<file path="src/rtl/gray_frame_sequencer_if.sv">
// Tagged grayscale pixel stream toward the window stage; a beat moves when valid & ready.
interface gray_frame_sequencer_if;
  logic        valid;
  logic        ready;
  logic [11:0] data;
  logic        sof;
  logic        eol;
  logic        eof;

  modport master (output valid, data, sof, eol, eof, input ready);
  modport slave  (input valid, data, sof, eol, eof, output ready);
endinterface

</file>
<file path="src/rtl/gray_frame_sequencer.sv">
// Raster-reads one frame, feeds the grayscale converter and streams tagged results; start to first valid is 4 cycles.
// Reads are credit-gated against FIFO occupancy plus in-flight pixels, so downstream stalls never drop a converter result.
module gray_frame_sequencer #(
  parameter int IMG_W      = 320,
  parameter int IMG_H      = 240,
  parameter int ADDR_W     = 17,
  parameter int FIFO_DEPTH = 4
) (
  input  logic                  CLK,
  input  logic                  RST,
  input  logic                  i_start,
  output logic                  o_busy,
  output logic                  o_done,
  output logic                  o_rd_en,
  output logic [ADDR_W-1:0]     o_rd_addr,
  input  logic [11:0]           i_rd_data,
  output logic                  o_cvt_valid,
  output logic [11:0]           o_cvt_data,
  input  logic                  i_cvt_valid,
  input  logic [11:0]           i_cvt_data,
  gray_frame_sequencer_if.master stream
);
  localparam int XW = $clog2(IMG_W);
  localparam int YW = $clog2(IMG_H);
  localparam int PW = $clog2(FIFO_DEPTH);
  localparam int CW = PW + 1;
  localparam logic [XW-1:0] X_LAST = XW'(IMG_W - 1);
  localparam logic [YW-1:0] Y_LAST = YW'(IMG_H - 1);

  typedef enum logic [1:0] {IDLE, RUN, DRAIN} state_t;
  state_t state, state_nxt;

  logic [XW-1:0]     x;
  logic [YW-1:0]     y;
  logic [ADDR_W-1:0] addr;
  logic              last_pix;
  logic              credit_ok;
  logic              drain_done;
  logic              stg1_vld, stg2_vld;
  logic [2:0]        stg1_tag, stg2_tag;   // {sof, eol, eof} travelling beside the pixel
  logic [CW:0]       used;

  logic [14:0]       fifo_mem [FIFO_DEPTH];
  logic [PW-1:0]     wr_ptr, rd_ptr;
  logic [CW-1:0]     fifo_cnt;
  logic              fifo_empty, fifo_full;
  logic              push, pop, wr, rd;
  logic [14:0]       head;

  assign last_pix  = (x == X_LAST) && (y == Y_LAST);
  assign used      = {1'b0, fifo_cnt} + {{CW{1'b0}}, stg1_vld} + {{CW{1'b0}}, stg2_vld};
  assign credit_ok = (used < (CW+1)'(FIFO_DEPTH));
  // Frame is finished when nothing is in flight and the last buffered pixel leaves this cycle.
  assign drain_done = !stg1_vld && !stg2_vld &&
                      (fifo_empty || ((fifo_cnt == CW'(1)) && pop));

  always_comb begin
    state_nxt = state;
    o_rd_en   = 1'b0;
    case (state)
      IDLE: begin
        if (i_start) state_nxt = RUN;
      end
      RUN: begin
        o_rd_en = credit_ok;
        if (credit_ok && last_pix) state_nxt = DRAIN;
      end
      DRAIN: begin
        if (drain_done) state_nxt = IDLE;
      end
      default: state_nxt = IDLE;
    endcase
  end

  always_ff @(posedge CLK) begin
    if (!RST) begin
      state  <= IDLE;
      o_busy <= 1'b0;
      o_done <= 1'b0;
    end else begin
      state  <= state_nxt;
      o_busy <= (state_nxt != IDLE);
      o_done <= (state == DRAIN) && (state_nxt == IDLE);
    end
  end

  always_ff @(posedge CLK) begin
    if (!RST) begin
      x        <= '0;
      y        <= '0;
      addr     <= '0;
      stg1_vld <= 1'b0;
      stg2_vld <= 1'b0;
      stg1_tag <= '0;
      stg2_tag <= '0;
    end else begin
      stg1_vld <= o_rd_en;
      stg2_vld <= stg1_vld;
      stg2_tag <= stg1_tag;
      if (o_rd_en)
        stg1_tag <= {(x == '0) && (y == '0), x == X_LAST, last_pix};
      if (state == IDLE && i_start) begin
        x    <= '0;
        y    <= '0;
        addr <= '0;
      end else if (o_rd_en) begin
        addr <= addr + 1'b1;
        if (x == X_LAST) begin
          x <= '0;
          y <= y + 1'b1;
        end else begin
          x <= x + 1'b1;
        end
      end
    end
  end

  assign o_rd_addr   = addr;
  assign o_cvt_valid = stg1_vld;
  assign o_cvt_data  = stg1_vld ? i_rd_data : '0;

  // Converter results are accepted only when a read we issued is due at stage 2.
  assign push       = stg2_vld && i_cvt_valid;
  assign pop        = stream.valid && stream.ready;
  assign fifo_empty = (fifo_cnt == '0);
  assign fifo_full  = (fifo_cnt == CW'(FIFO_DEPTH));
  assign rd         = pop && !fifo_empty;
  assign wr         = push && (!fifo_full || rd);
  assign head       = fifo_mem[rd_ptr];

  always_ff @(posedge CLK) begin
    if (wr) fifo_mem[wr_ptr] <= {stg2_tag, i_cvt_data};
  end

  always_ff @(posedge CLK) begin
    if (!RST) begin
      wr_ptr   <= '0;
      rd_ptr   <= '0;
      fifo_cnt <= '0;
    end else begin
      if (wr) wr_ptr <= wr_ptr + 1'b1;
      if (rd) rd_ptr <= rd_ptr + 1'b1;
      if (wr && !rd)
        fifo_cnt <= fifo_cnt + 1'b1;
      else if (rd && !wr)
        fifo_cnt <= fifo_cnt - 1'b1;
    end
  end

  assign stream.valid = !fifo_empty;
  assign stream.data  = fifo_empty ? '0 : head[11:0];
  assign stream.sof   = !fifo_empty && head[14];
  assign stream.eol   = !fifo_empty && head[13];
  assign stream.eof   = !fifo_empty && head[12];

  assert property (@(posedge CLK) disable iff (!RST) !(push && fifo_full && !pop));
endmodule
</file>
<file path="src/flat_wrapper.sv">
// flat-port wrapper written by rule: the top's interface ports become plain ports
module gray_frame_sequencer_flat 
#(
  parameter int IMG_W      = 320,
  parameter int IMG_H      = 240,
  parameter int ADDR_W     = 17,
  parameter int FIFO_DEPTH = 4
)
  (CLK, RST, i_start, o_busy, o_done, o_rd_en, o_rd_addr, i_rd_data, o_cvt_valid, o_cvt_data, i_cvt_valid, i_cvt_data, stream_valid, stream_data, stream_sof, stream_eol, stream_eof, stream_ready);
  gray_frame_sequencer_if stream_i ();
  input  logic CLK;
  input  logic RST;
  input  logic i_start;
  output logic o_busy;
  output logic o_done;
  output logic o_rd_en;
  output logic [ADDR_W-1:0] o_rd_addr;
  input  logic [11:0] i_rd_data;
  output logic o_cvt_valid;
  output logic [11:0] o_cvt_data;
  input  logic i_cvt_valid;
  input  logic [11:0] i_cvt_data;
  output wire logic [$bits(stream_i.valid)-1:0] stream_valid;
  output wire logic [$bits(stream_i.data)-1:0] stream_data;
  output wire logic [$bits(stream_i.sof)-1:0] stream_sof;
  output wire logic [$bits(stream_i.eol)-1:0] stream_eol;
  output wire logic [$bits(stream_i.eof)-1:0] stream_eof;
  input wire logic [$bits(stream_i.ready)-1:0] stream_ready;
  assign stream_valid = stream_i.valid;
  assign stream_data = stream_i.data;
  assign stream_sof = stream_i.sof;
  assign stream_eol = stream_i.eol;
  assign stream_eof = stream_i.eof;
  assign stream_i.ready = stream_ready;
  gray_frame_sequencer #(.IMG_W(IMG_W), .IMG_H(IMG_H), .ADDR_W(ADDR_W), .FIFO_DEPTH(FIFO_DEPTH)) u_core (.CLK(CLK), .RST(RST), .i_start(i_start), .o_busy(o_busy), .o_done(o_done), .o_rd_en(o_rd_en), .o_rd_addr(o_rd_addr), .i_rd_data(i_rd_data), .o_cvt_valid(o_cvt_valid), .o_cvt_data(o_cvt_data), .i_cvt_valid(i_cvt_valid), .i_cvt_data(i_cvt_data), .stream(stream_i));
endmodule
</file>
<file path="config.mk">
export PLATFORM = ihp-sg13g2
export DESIGN_NAME = gray_frame_sequencer_flat
export DESIGN_NICKNAME = d
export VERILOG_FILES = /design/src/rtl/gray_frame_sequencer_if.sv /design/src/rtl/gray_frame_sequencer.sv /design/src/flat_wrapper.sv
export SDC_FILE = /design/constraint.sdc
export NUM_CORES = 1
export LEC_CHECK = 0
export BUFFER_PORTS_ARGS = -buffer_cell sg13g2_buf_2
export CORE_ASPECT_RATIO = 2
export CORE_UTILIZATION = 35
export CTS_CLUSTER_SIZE = 7
export DETAILED_ROUTE_END_ITERATION = 7
export GPL_ROUTABILITY_DRIVEN = 1
export GPL_TIMING_DRIVEN = 0
export SYNTH_ARGS = -nofsm -noshare
export SYNTH_HDL_FRONTEND = slang
export SYNTH_SLANG_ARGS = --single-unit
</file>
<file path="constraint.sdc">
create_clock -name CLK -period 1.21 [get_ports CLK]
set_input_delay 0.121 -clock CLK [delete_from_list [all_inputs] [get_ports CLK]]
set_output_delay 0.121 -clock CLK [all_outputs]
set_load 0.005 [all_outputs]
</file>
# [After elaboration in Yosys (flattened, before gate mapping)]
# Memories as Yosys holds them, arrays and structs flattened. A register that Yosys moved wholly into a read port is not among the register bits.
# Cells that the tools add are included.
[word_totals] register_bits=53 mem_bits_rw=60 inputBits=29 elab_cells=79 n_memories=1
[memory_table] memory="u_core.fifo_mem" words=4 width=15 rd=1 rd_clocked_by_memory_dff=1 wr=1 line="gray_frame_sequencer.sv:43" rtl="logic [14:0] fifo_mem [FIFO_DEPTH];"
[op_classes] addsub=9 n_lt_le_gt_ge=1 n_eq_ne=6 n_mux=14 bitwise=1 reduce_logical=34
[op_table] op="$mux 12" count=2
[op_table] op="$add 17x1->17 const B" count=1
[op_table] op="$logic_and 1x1->1" count=17
[op_table] op="$mux 2" count=5
[op_table] op="$add 9x1->9 const B" count=1
[op_table] op="$eq 9x9->1 const B" count=1
[op_table] op="$logic_not 9->1" count=1
[op_table] op="$mux 9" count=1
[op_table] op="$add 8x1->8 const B" count=1
[op_table] op="$eq 8x8->1 const B" count=1
[op_table] op="$logic_not 8->1" count=1
[op_table] op="$logic_not 1->1" count=6
[op_table] op="$mux 3" count=2
[op_table] op="$pmux 2 s3" count=1
[op_table] op="$add 2x1->2 const B" count=2
[op_table] op="$add 3x1->4" count=1
[op_table] op="$add 4x1->4" count=1
[op_table] op="$logic_not 2->1" count=2
[op_table] op="$lt 4x3->1 const B" count=1
[op_table] op="$reduce_bool 2->1" count=2
[op_table] op="$add 3x1->3 const B" count=1
[op_table] op="$eq 3x1->1 const B" count=1
[op_table] op="$eq 3x3->1 const B" count=1
[op_table] op="$logic_not 3->1" count=1
[op_table] op="other kinds (8)" count=11

# [Logic depth before layout (Yosys ltp)]
# Gate-level depths: netlist of run 1.
[logic_depth] depth_word=10 depth_mapped=8

# [Worst setup path after synthesis of run 1]
# Ideal clock, no wire load.
[synth_timing] path_kind="reg-to-reg" startpoint="register u_core.stg1_vld (netlist: u_core.o_cvt_valid)" endpoint="register u_core.y[7]" setup_ns=0.118 t_arrival_ns=1.092 required_ns=1.092 path_slack_ns=0.000 path_stages_with_launch=9 n_path_buf=2 synth_period_minus_slack_ns=1.210 path_cell_list="dfrbpq_1 -> buf_8 -> or2_1 -> a221oi_1 -> buf_4 -> nand2_2 -> inv_8 -> nand4_1 -> mux2_1"
[synth_via] elab_chain_len=5
[synth_rtl] item="start, declared" line="gray_frame_sequencer.sv:39" rtl="logic stg1_vld, stg2_vld;"
[synth_rtl] item="start signal, assigned" line="gray_frame_sequencer.sv:97" rtl="stg1_vld <= o_rd_en;"
[synth_rtl] item="$add 3x1->4" line="gray_frame_sequencer.sv:51" rtl="assign used = {1'b0, fifo_cnt} + {{CW{1'b0}}, stg1_vld} + {{CW{1'b0}}, stg2_vld};"
[synth_rtl] item="$add 4x1->4" line="gray_frame_sequencer.sv:51"
[synth_rtl] item="$lt 4x3->1" line="gray_frame_sequencer.sv:52" rtl="assign credit_ok = (used < (CW+1)'(FIFO_DEPTH));"
[synth_rtl] item="$mux 1" line="gray_frame_sequencer.sv:60" rtl="case (state)"
[synth_rtl] item="named net o_rd_en" line="flat_wrapper.sv:16" rtl="output logic o_rd_en;"
[synth_rtl] item="$reduce_and 2->1 (no source line)"
[synth_rtl] item="end signal, assigned" line="gray_frame_sequencer.sv:110" rtl="y <= y + 1'b1;"
[synth_rtl] item="end, declared" line="gray_frame_sequencer.sv:34" rtl="logic [YW-1:0] y;"
# The timed path passes the listed nets, and every way through them passes these cells.
# A chain may end at the register's enable or synchronous reset.

# [Final worst setup path of run 1]
[layout_timing] startpoint="register u_core.fifo_cnt[1]" endpoint="register u_core.stg1_tag[0]"
[layout_via] elab_chain_len=4
[layout_rtl] item="start, declared" line="gray_frame_sequencer.sv:45" rtl="logic [CW-1:0] fifo_cnt;"
[layout_rtl] item="start signal, assigned" line="gray_frame_sequencer.sv:144" rtl="fifo_cnt <= fifo_cnt + 1'b1;"
[layout_rtl] item="start signal, assigned" line="gray_frame_sequencer.sv:146" rtl="fifo_cnt <= fifo_cnt - 1'b1;"
[layout_rtl] item="$add 3x1->4" line="gray_frame_sequencer.sv:51"
[layout_rtl] item="$add 4x1->4" line="gray_frame_sequencer.sv:51"
[layout_rtl] item="$lt 4x3->1" line="gray_frame_sequencer.sv:52"
[layout_rtl] item="$mux 1" line="gray_frame_sequencer.sv:60"
[layout_rtl] item="end signal, assigned" line="gray_frame_sequencer.sv:101" rtl="stg1_tag <= {(x == '0) && (y == '0), x == X_LAST, last_pix};"
[layout_rtl] item="end, declared" line="gray_frame_sequencer.sv:40" rtl="logic [2:0] stg1_tag, stg2_tag;"
# Every way passes these cells.

==> results, run 1 <==
- For the worst setup path, the data arrival time is 1.59 ns.
- The worst-path maximum fanout is 7.
- In the final routing, the length of wire on Metal2 measures between 10 and 15 mm.
- The congestion estimate from routability-driven global placement came to around 0.55.
- Excluding fillers, the count of instances in the completed layout stands at 796.
- The number of synthesized register bits is between 100 and 150.
- The nature of the critical path endpoint is a flop.
- Tap insertion was completed with 0 tapcells.
- Detailed placement ended at an HPWL of around 17 mm.
- The final setup violation count is 52.
- The filler cells instantiated in the layout total ~1500.
- In the post-synthesis netlist, the cell with the most instances is dfrbpq_1.
- The total overflow left after global routing is 0.
- The number of nets with antenna violations after routing is 0.
- For the worst-skew pair, the clock arrives at the later sink with an insertion delay of 0.36 ns.
- The overall track demand over capacity in global routing is under 10%.
- The count of pins over their slew limit is 0.
- The detailed-routing iteration count for the pre-antenna-repair pass is 4.
- The per-instance average area after synthesis is between 20 and 25 um^2.
- Setup repair after global routing could not meet its margin everywhere.
- The peak clock frequency supported by timing is between 700 and 800 MHz.
- The maximum count of clock buffers along a single path is 3.
- The floorplan die area is 42800 um^2.
- Max-cap violations in this run came to 0.
- The Metal4 wire length is 691 um.
- The final core utilization is around half.
- After layout, the worst setup slack is -0.152 ns.
- The count of pins on the block boundary is between 70 and 80.
- The routed design uses between 8 and 9 mm of Metal3 wire.
- The cell area that synthesis handed to floorplanning was between 10000 and 15000 um^2.
- The worst-case reg-to-reg path depth is 10.
- The overall power is between 10 and 15 mW.
- The post-placement setup slack is -0.625 ns.
- The total via count in the routed design is approximately 4500.
- The worst hold path endpoint is u_core.state[0].
- The checks that failed: fanout limit, setup timing.
- Wires add up to 22.8 mm.
- Synthesis instantiated 34 different standard cells from the library.
- Power spread over the standard cell area amounts to 786 nW/um^2.
- For the finished layout, the period the worst path requires is roughly 1.4 ns.
- The clock-pin slew reported for the worst setup and hold paths after clock tree synthesis is 0.03 ns.
- In the final layout, the multi-input gates occupy roughly 4100 um^2.
- The setup total negative slack is -4.79 ns.
- VDD sags by at most roughly 16 mV.
- The width of the die is 155 um.
- The launching point of the worst reg2reg path is u_core.fifo_cnt[1].
- Counting every instance in the synthesized netlist gives between 400 and 500.
- The total inserted antenna cells is 0.
- The area share of the largest cell type after synthesis is between 50 and 60%.
- The signed area change from the synthesized netlist to the final layout is 44.3%.
- The per-cell routed wire length is between 20 and 30 um.
- The number of antenna violations at the first check in global routing was 0.
- The run finished, with violations left.
- The clock tree synthesis step divided the H-tree into 5 levels.
- The smallest hold slack is between 0.02 and 0.025 ns.
- The floorplan has 63 rows.
- The number of nets in the finished design is 814.
- The number of sinks on the clock net is 115.
- With fillers left out, the area of the finished cells amounts to around 15000 um^2.
- Of the available clock period, the critical path in the final layout requires 113%.
- In this run the tool buffered the top-level ports with 76 buffer cells.
- The die span in y is roughly 280 um.
- The via count of the first global-routing pass was roughly 4600.
- The placed instances occupy a cell area of around 12000 um^2.
- The register-to-register setup slack is -0.15 ns.
- The initial core utilization is between 30% and 40%.
- TritonCTS built the clock tree.
- Headroom to the max-slew limit came out at 88.9%.
- Counting instances in the post-synthesis netlist gives the leading cell types as dfrbpq_1, mux2_1, and2_1.
- In this run the most critical hold path is launched from i_start.
- Clock tree synthesis selected as its root buffer the cell buf_8.
- The cell accounting for the most synthesized area is dfrbpq_1.
- The first global-routing pass estimated around 34 mm of wire.
- The area inside the core boundary is roughly 28000 um^2.
- Summing the sequential cell areas from Yosys gives a little under three fifths of the chip area.
- Once placement completed, the tool counted placed cells totaling between 600 and 700.
- The iteration-0 DRC count of the detailed router is between 200 and 250.
- The number of warnings reported in the yosys synthesis log is 1.
- The actual transition at the worst max-transition pin is roughly 0.28 ns.
- After synthesis, the cell types taking the most area are dfrbpq_1, mux2_1, mux4_1.
- The worst hold path passes through 3 cells.
- The analysis attributes to cell leakage a power of just under 1000 nW.
- On the final layout, the worst clock skew is 0.00724 ns.
- The class of the most critical hold timing path is in -> reg.
- The critical path in this run is classified as reg -> reg.
- The footprint of the flip-flops and latches is between 5000 and 6000 um^2.
- The final hold violation count is 0.
- The maximum number of pins on one net before global-route repair is 17.
- At the worst endpoint, the required time is around 1.4 ns.
- The worst register-to-register path ends at u_core.stg1_tag[0].
- STA classifies the critical path startpoint as a flop.
- The prevailing post-synth register cell is dfrbpq_1.
- The detailed-route vias per instance is ~5.7.
- The max-fanout violation count is 1.
- The number of clock buffers inserted by TritonCTS is between 40 and 50.
- The proportion of layout cells with a drive suffix above 1 is around 25%.
- The remaining design rule violation count is 0.
registers in the layout, summed over array words and instances, names as in the netlist, 2 cells and up, named ones only:
| name | cells |
|---|---|
| u_core.fifo_mem | 60 |
| u_core.o_rd_addr | 17 |
| u_core.x | 9 |
| u_core.y | 8 |
| u_core.fifo_cnt | 3 |
| u_core.stg1_tag | 3 |
| u_core.stg2_tag | 3 |
| u_core.rd_ptr | 2 |
| u_core.state | 2 |
| u_core.wr_ptr | 2 |
cells in the final DEF, fill, tap and decap left out, drive strengths merged, types with 18 or more instances in the layout:
master and instances:
xor2 21, mux2 61, nand3 25, dfrbpq 115, and2 41, tiehi 115, inv 26, a21oi 18
buf 207, nor2 40, nand4 22
final cells by class:
cell class                      count  share of cell area [%]
Inverter                           13                   0.621
Timing Repair Buffer              146                    13.0
Sequential cell                   115                    38.7
Tie cell                          115                    5.71
Clock inverter                     13                   0.485
Buffer                             25                    2.99
Clock buffer                       49                    10.3
Multi-Input combinational cell    320                    28.3
critical path: stages, from the launching register on:
cell	delay [ns]
dfrbpq_2	0.21
and2_1	0.09
a221oi_1	0.14
buf_4	0.15
buf_16	0.08
nand2_2	0.09
inv_8	0.05
buf_8	0.07
buf_16	0.07
nand4_1	0.16
a21oi_1	0.13
kinds of logic after synthesis:
family          count (synthesis)  synth area share [%]
compound gates                 33                  3.10
xor+xnor                       29                  4.16
buf+inv                        46                  4.00
flops                         115                  55.7
mux                            76                  16.6
other cells                     1                0.0717
simple gates                  182                  16.4
per-layer routing:
metal	vias up	track usage, %	share of wire, %
Metal1	2313	-	-
Metal4	0	0.0727	3.0
Metal3	126	9.33	37
Metal2	2095	20.7	60
Metal5	-	0	0
report_power, final:
part / internal, mW / switching, mW
clock: 3.94 / 1.59
sequential: 5.34 / 0.0526
combinational: 0.334 / 0.224
total: 9.61 / 1.87
repair_timing:
action / in CTS / in global routing
hold buffers: 13 / 0
setup buffers: 23 / 18
endpoints found under the hold margin: 49 / 0
endpoints found under the setup margin: 115 / 109
gates resized for setup: 82 / 35
gates cloned: 0 / 0
pin swaps: 15 / 14
worst max-delay path by stage:
| stage | start | to | slack, ns | cells after the start |
|---|---|---|---|---|
| CTS | u_core.fifo_cnt[1] | o_rd_en | -0.18 | 8 |
| finish | u_core.fifo_cnt[1] | u_core.stg1_tag[0] | -0.15 | 10 |
| global route | u_core.stg2_vld | o_rd_en | -0.22 | 7 |
| floorplan | u_core.o_cvt_valid | u_core.y[7] | 0.02 | 8 |
| detailed placement | u_core.fifo_cnt[1] | u_core.o_rd_addr[16] | -0.63 | 11 |
| global placement | u_core.o_cvt_valid | u_core.state[1] | -0.17 | 8 |
Power figures use the tool's default switching activity.
==> run 2: changes to the inputs <==
- PLACE_DENSITY: unset -> 0.55
==> results, run 2 (synthesis results as in run 1) <==
- The floorplan has 63 rows.
- At the end of routability-driven placement, the weighted congestion stood at 0.504.
- The final layout contains routed wiring with a total length of ~22 mm.
- The remaining design rule violation count is 0.
- The floorplan die area is approximately 43000 um^2.
- The finished layout holds ~820 standard cells, fillers aside.
- The run finished, with violations left.
- The path type of the worst setup path is reg -> reg.
- The internal power is between 9 and 10 mW.
- For this design the top-level I/O count stands at ~80.
- The iteration-0 DRC count of the detailed router is 204.
- The count of maximum capacitance violations is 0.
- The width of the die is between 150 and 200 um.
- Summed over all failing endpoints, the final setup total negative slack is -2.45 ns.
- The worst setup path is captured at a flop.
- The power per unit of standard cell area is 766 nW/um^2.
- Setup violations remaining at the end of the flow were counted as 49.
- The element type at the critical path start is a flop.
- The power share of the clock group is 48.1%.
- In this run switching power makes up 16.0% of total power.
- The data arrival time of the worst path is around 1.6 ns.
- The time the worst path needs with I/O delays and setup is between 1 and 1.5 ns.
- The number of flip-flops in the largest register is 60.
- The standby leakage power is just under 1000 nW.
- For this block, the via count after detailed routing is 4442.
- After global routing the overflow that remains totals 0.
- The sequential cell fraction of total power is between 40% and 50%.
- The H-tree depth reported by CTS is 5.
- In the finished design, the share of the clock period the worst path needs comes to 111%.
- The first-pass GRT wire length is between 30 and 40 mm.
- Using the TritonRoute via totals, the vias-per-cell ratio works out to 5.43.
- The worst-case IR drop observed on VDD is approximately 8.5 mV.
- The most common cell after layout, fill and taps aside is tiehi.
- For this run, the total global-route usage over all layers was measured as 6.95%.
- In this run the clock root is driven by a buf_8.
- The peak clock frequency supported by timing is about 740 MHz.
- The min-delay analysis places its worst path in the category in -> reg.
- The smallest hold slack is ~0.046 ns.
- The via count of the first global-routing pass is approximately 4600.
- At the worst endpoint, the required time is about 1.5 ns.
- In the layout the commonest cells are tiehi, dfrbpq_1, buf_2.
- The die is 276 um tall.
- The number of nets with antenna violations after routing is 0.
- The total inserted antenna cells is 0.
- The register with the highest flop count is u_core.fifo_mem.
- The number of antenna violations at the first check in global routing is 0.
- The placed instance count is 692.
- The source-to-sink clock delay at the later pin of the worst-skew pair is around 0.36 ns.
- Setup repair after global routing could not meet its margin everywhere.
- The count of pins over their slew limit is 0.
- The actual transition at the worst max-transition pin is ~0.26 ns.
- The proportion of layout cells with a drive suffix above 1 is between 20% and 30%.
- The final hold violation count is 0.
- Entering global routing, the biggest net connects 17 pins.
- The count of buffers added on input and output ports is 76.
- The clock passes through at most 3 buffers.
- The per-cell routed wire length is around 27 um.
- The checks that failed: fanout limit, setup timing.
- The number of sinks on the clock net is around 120.
- The filler cells instantiated in the layout total 1555.
- The post-layout worst setup margin is -0.138 ns.
- Clock skew on the completed layout was measured at approximately 0.0084 ns.
- Summed over all nets, the half-perimeter wirelength after detailed placement is between 15 and 20 mm.
- After clock tree synthesis, the clock-pin slew on the worst setup and hold paths is about 0.020 ns.
- In the final design database the tool counted between 800 and 900 nets.
- The area inside the core boundary is 28500 um^2.
- The pre-antenna-repair detailed-routing pass consisted of 4 iterations.
- The register-to-register setup slack is -0.14 ns.
- TritonCTS created between 40 and 50 clock buffers.
- In this run, the combinational gates consume ~4.7% of the power.
- The worst pin sits at a relative slew slack of approximately 89%.
- The max-fanout violation count is 1.
- OpenSTA, run right after detailed placement, puts the worst setup slack at -0.581 ns.
- The area growth from synthesis to layout is 47.5%.
- The overall power is 11.4 mW.
- The switching power of the nets is between 1.5 and 2 mW.
- The design received a total of 0 well taps at floorplan.
- Once the floorplan was initialized, standard cells occupied between 30% and 40% of the core.
- The clock tree from TritonCTS is built.
- The worst-path maximum fanout is 5.
==> run 2: what timing repair did <==
action,4_1_cts,5_1_grt
endpoints found under the hold margin,49,0
gates resized for setup,103,36
endpoints found under the setup margin,117,128
hold buffers,13,0
setup buffers,34,29
pin swaps,13,22
==> run 2: final timing paths <==
kind	from	end	cells past startpoint
max	u_core.o_cvt_valid	u_core.y[7]	10
min	i_start	u_core.state[0]	3
max reg2reg	u_core.o_cvt_valid	u_core.y[7]	10
min reg2reg	u_core.stg1_tag[2]	u_core.stg2_tag[2]	1
==> run 2: per-stage QoR <==
stage,utilization [%],area (um^2)
5_1_grt,52.5,14900
3_3_place_gp,40.9,11600
6_report,52.5,14900
3_5_place_dp,41.4,11800
2_1_floorplan,-,10900
4_1_cts,51.1,14600
==> run 2: critical path, cell delays in order (launching register included) <==
cell	delay (ns)
dfrbpq_2	0.19
or2_1	0.11
a221oi_1	0.13
buf_4	0.14
buf_8	0.08
nand2_2	0.09
inv_8	0.04
buf_2	0.08
buf_8	0.08
nand4_1	0.12
mux2_1	0.17
==> run 2: area by class of cell <==
class                           count  area [um^2]  area share, %
Sequential cell                   115         5650           37.8
Multi-Input combinational cell    320         4140           27.7
Timing Repair Buffer              169         2260           15.1
Clock buffer                       49         1500           10.1
Tie cell                          115          835           5.59
Buffer                             24          386           2.59
Inverter                           13         88.9          0.595
Clock inverter                     13         70.8          0.474
==> run 2: metal layers <==
layer | routed length [um] | GRT usage, %
Metal3 | 7370 | 8.55
Metal5 | 0 | 0
Metal4 | 884 | 0
Metal2 | 13600 | 20.5
==> run 2: power by group through the flow <==
| stage | combinational [mW] | sequential [mW] | clock (mW) |
|---|---|---|---|
| finish | 0.538 | 5.39 | 5.50 |
| global route | 0.584 | 5.40 | 5.79 |
| CTS | 0.509 | 5.39 | 5.55 |
| detailed placement | 0.407 | 5.43 | 0 |
| global placement | 0.389 | 5.42 | 0 |
| floorplan | 0.283 | 5.41 | 0 |
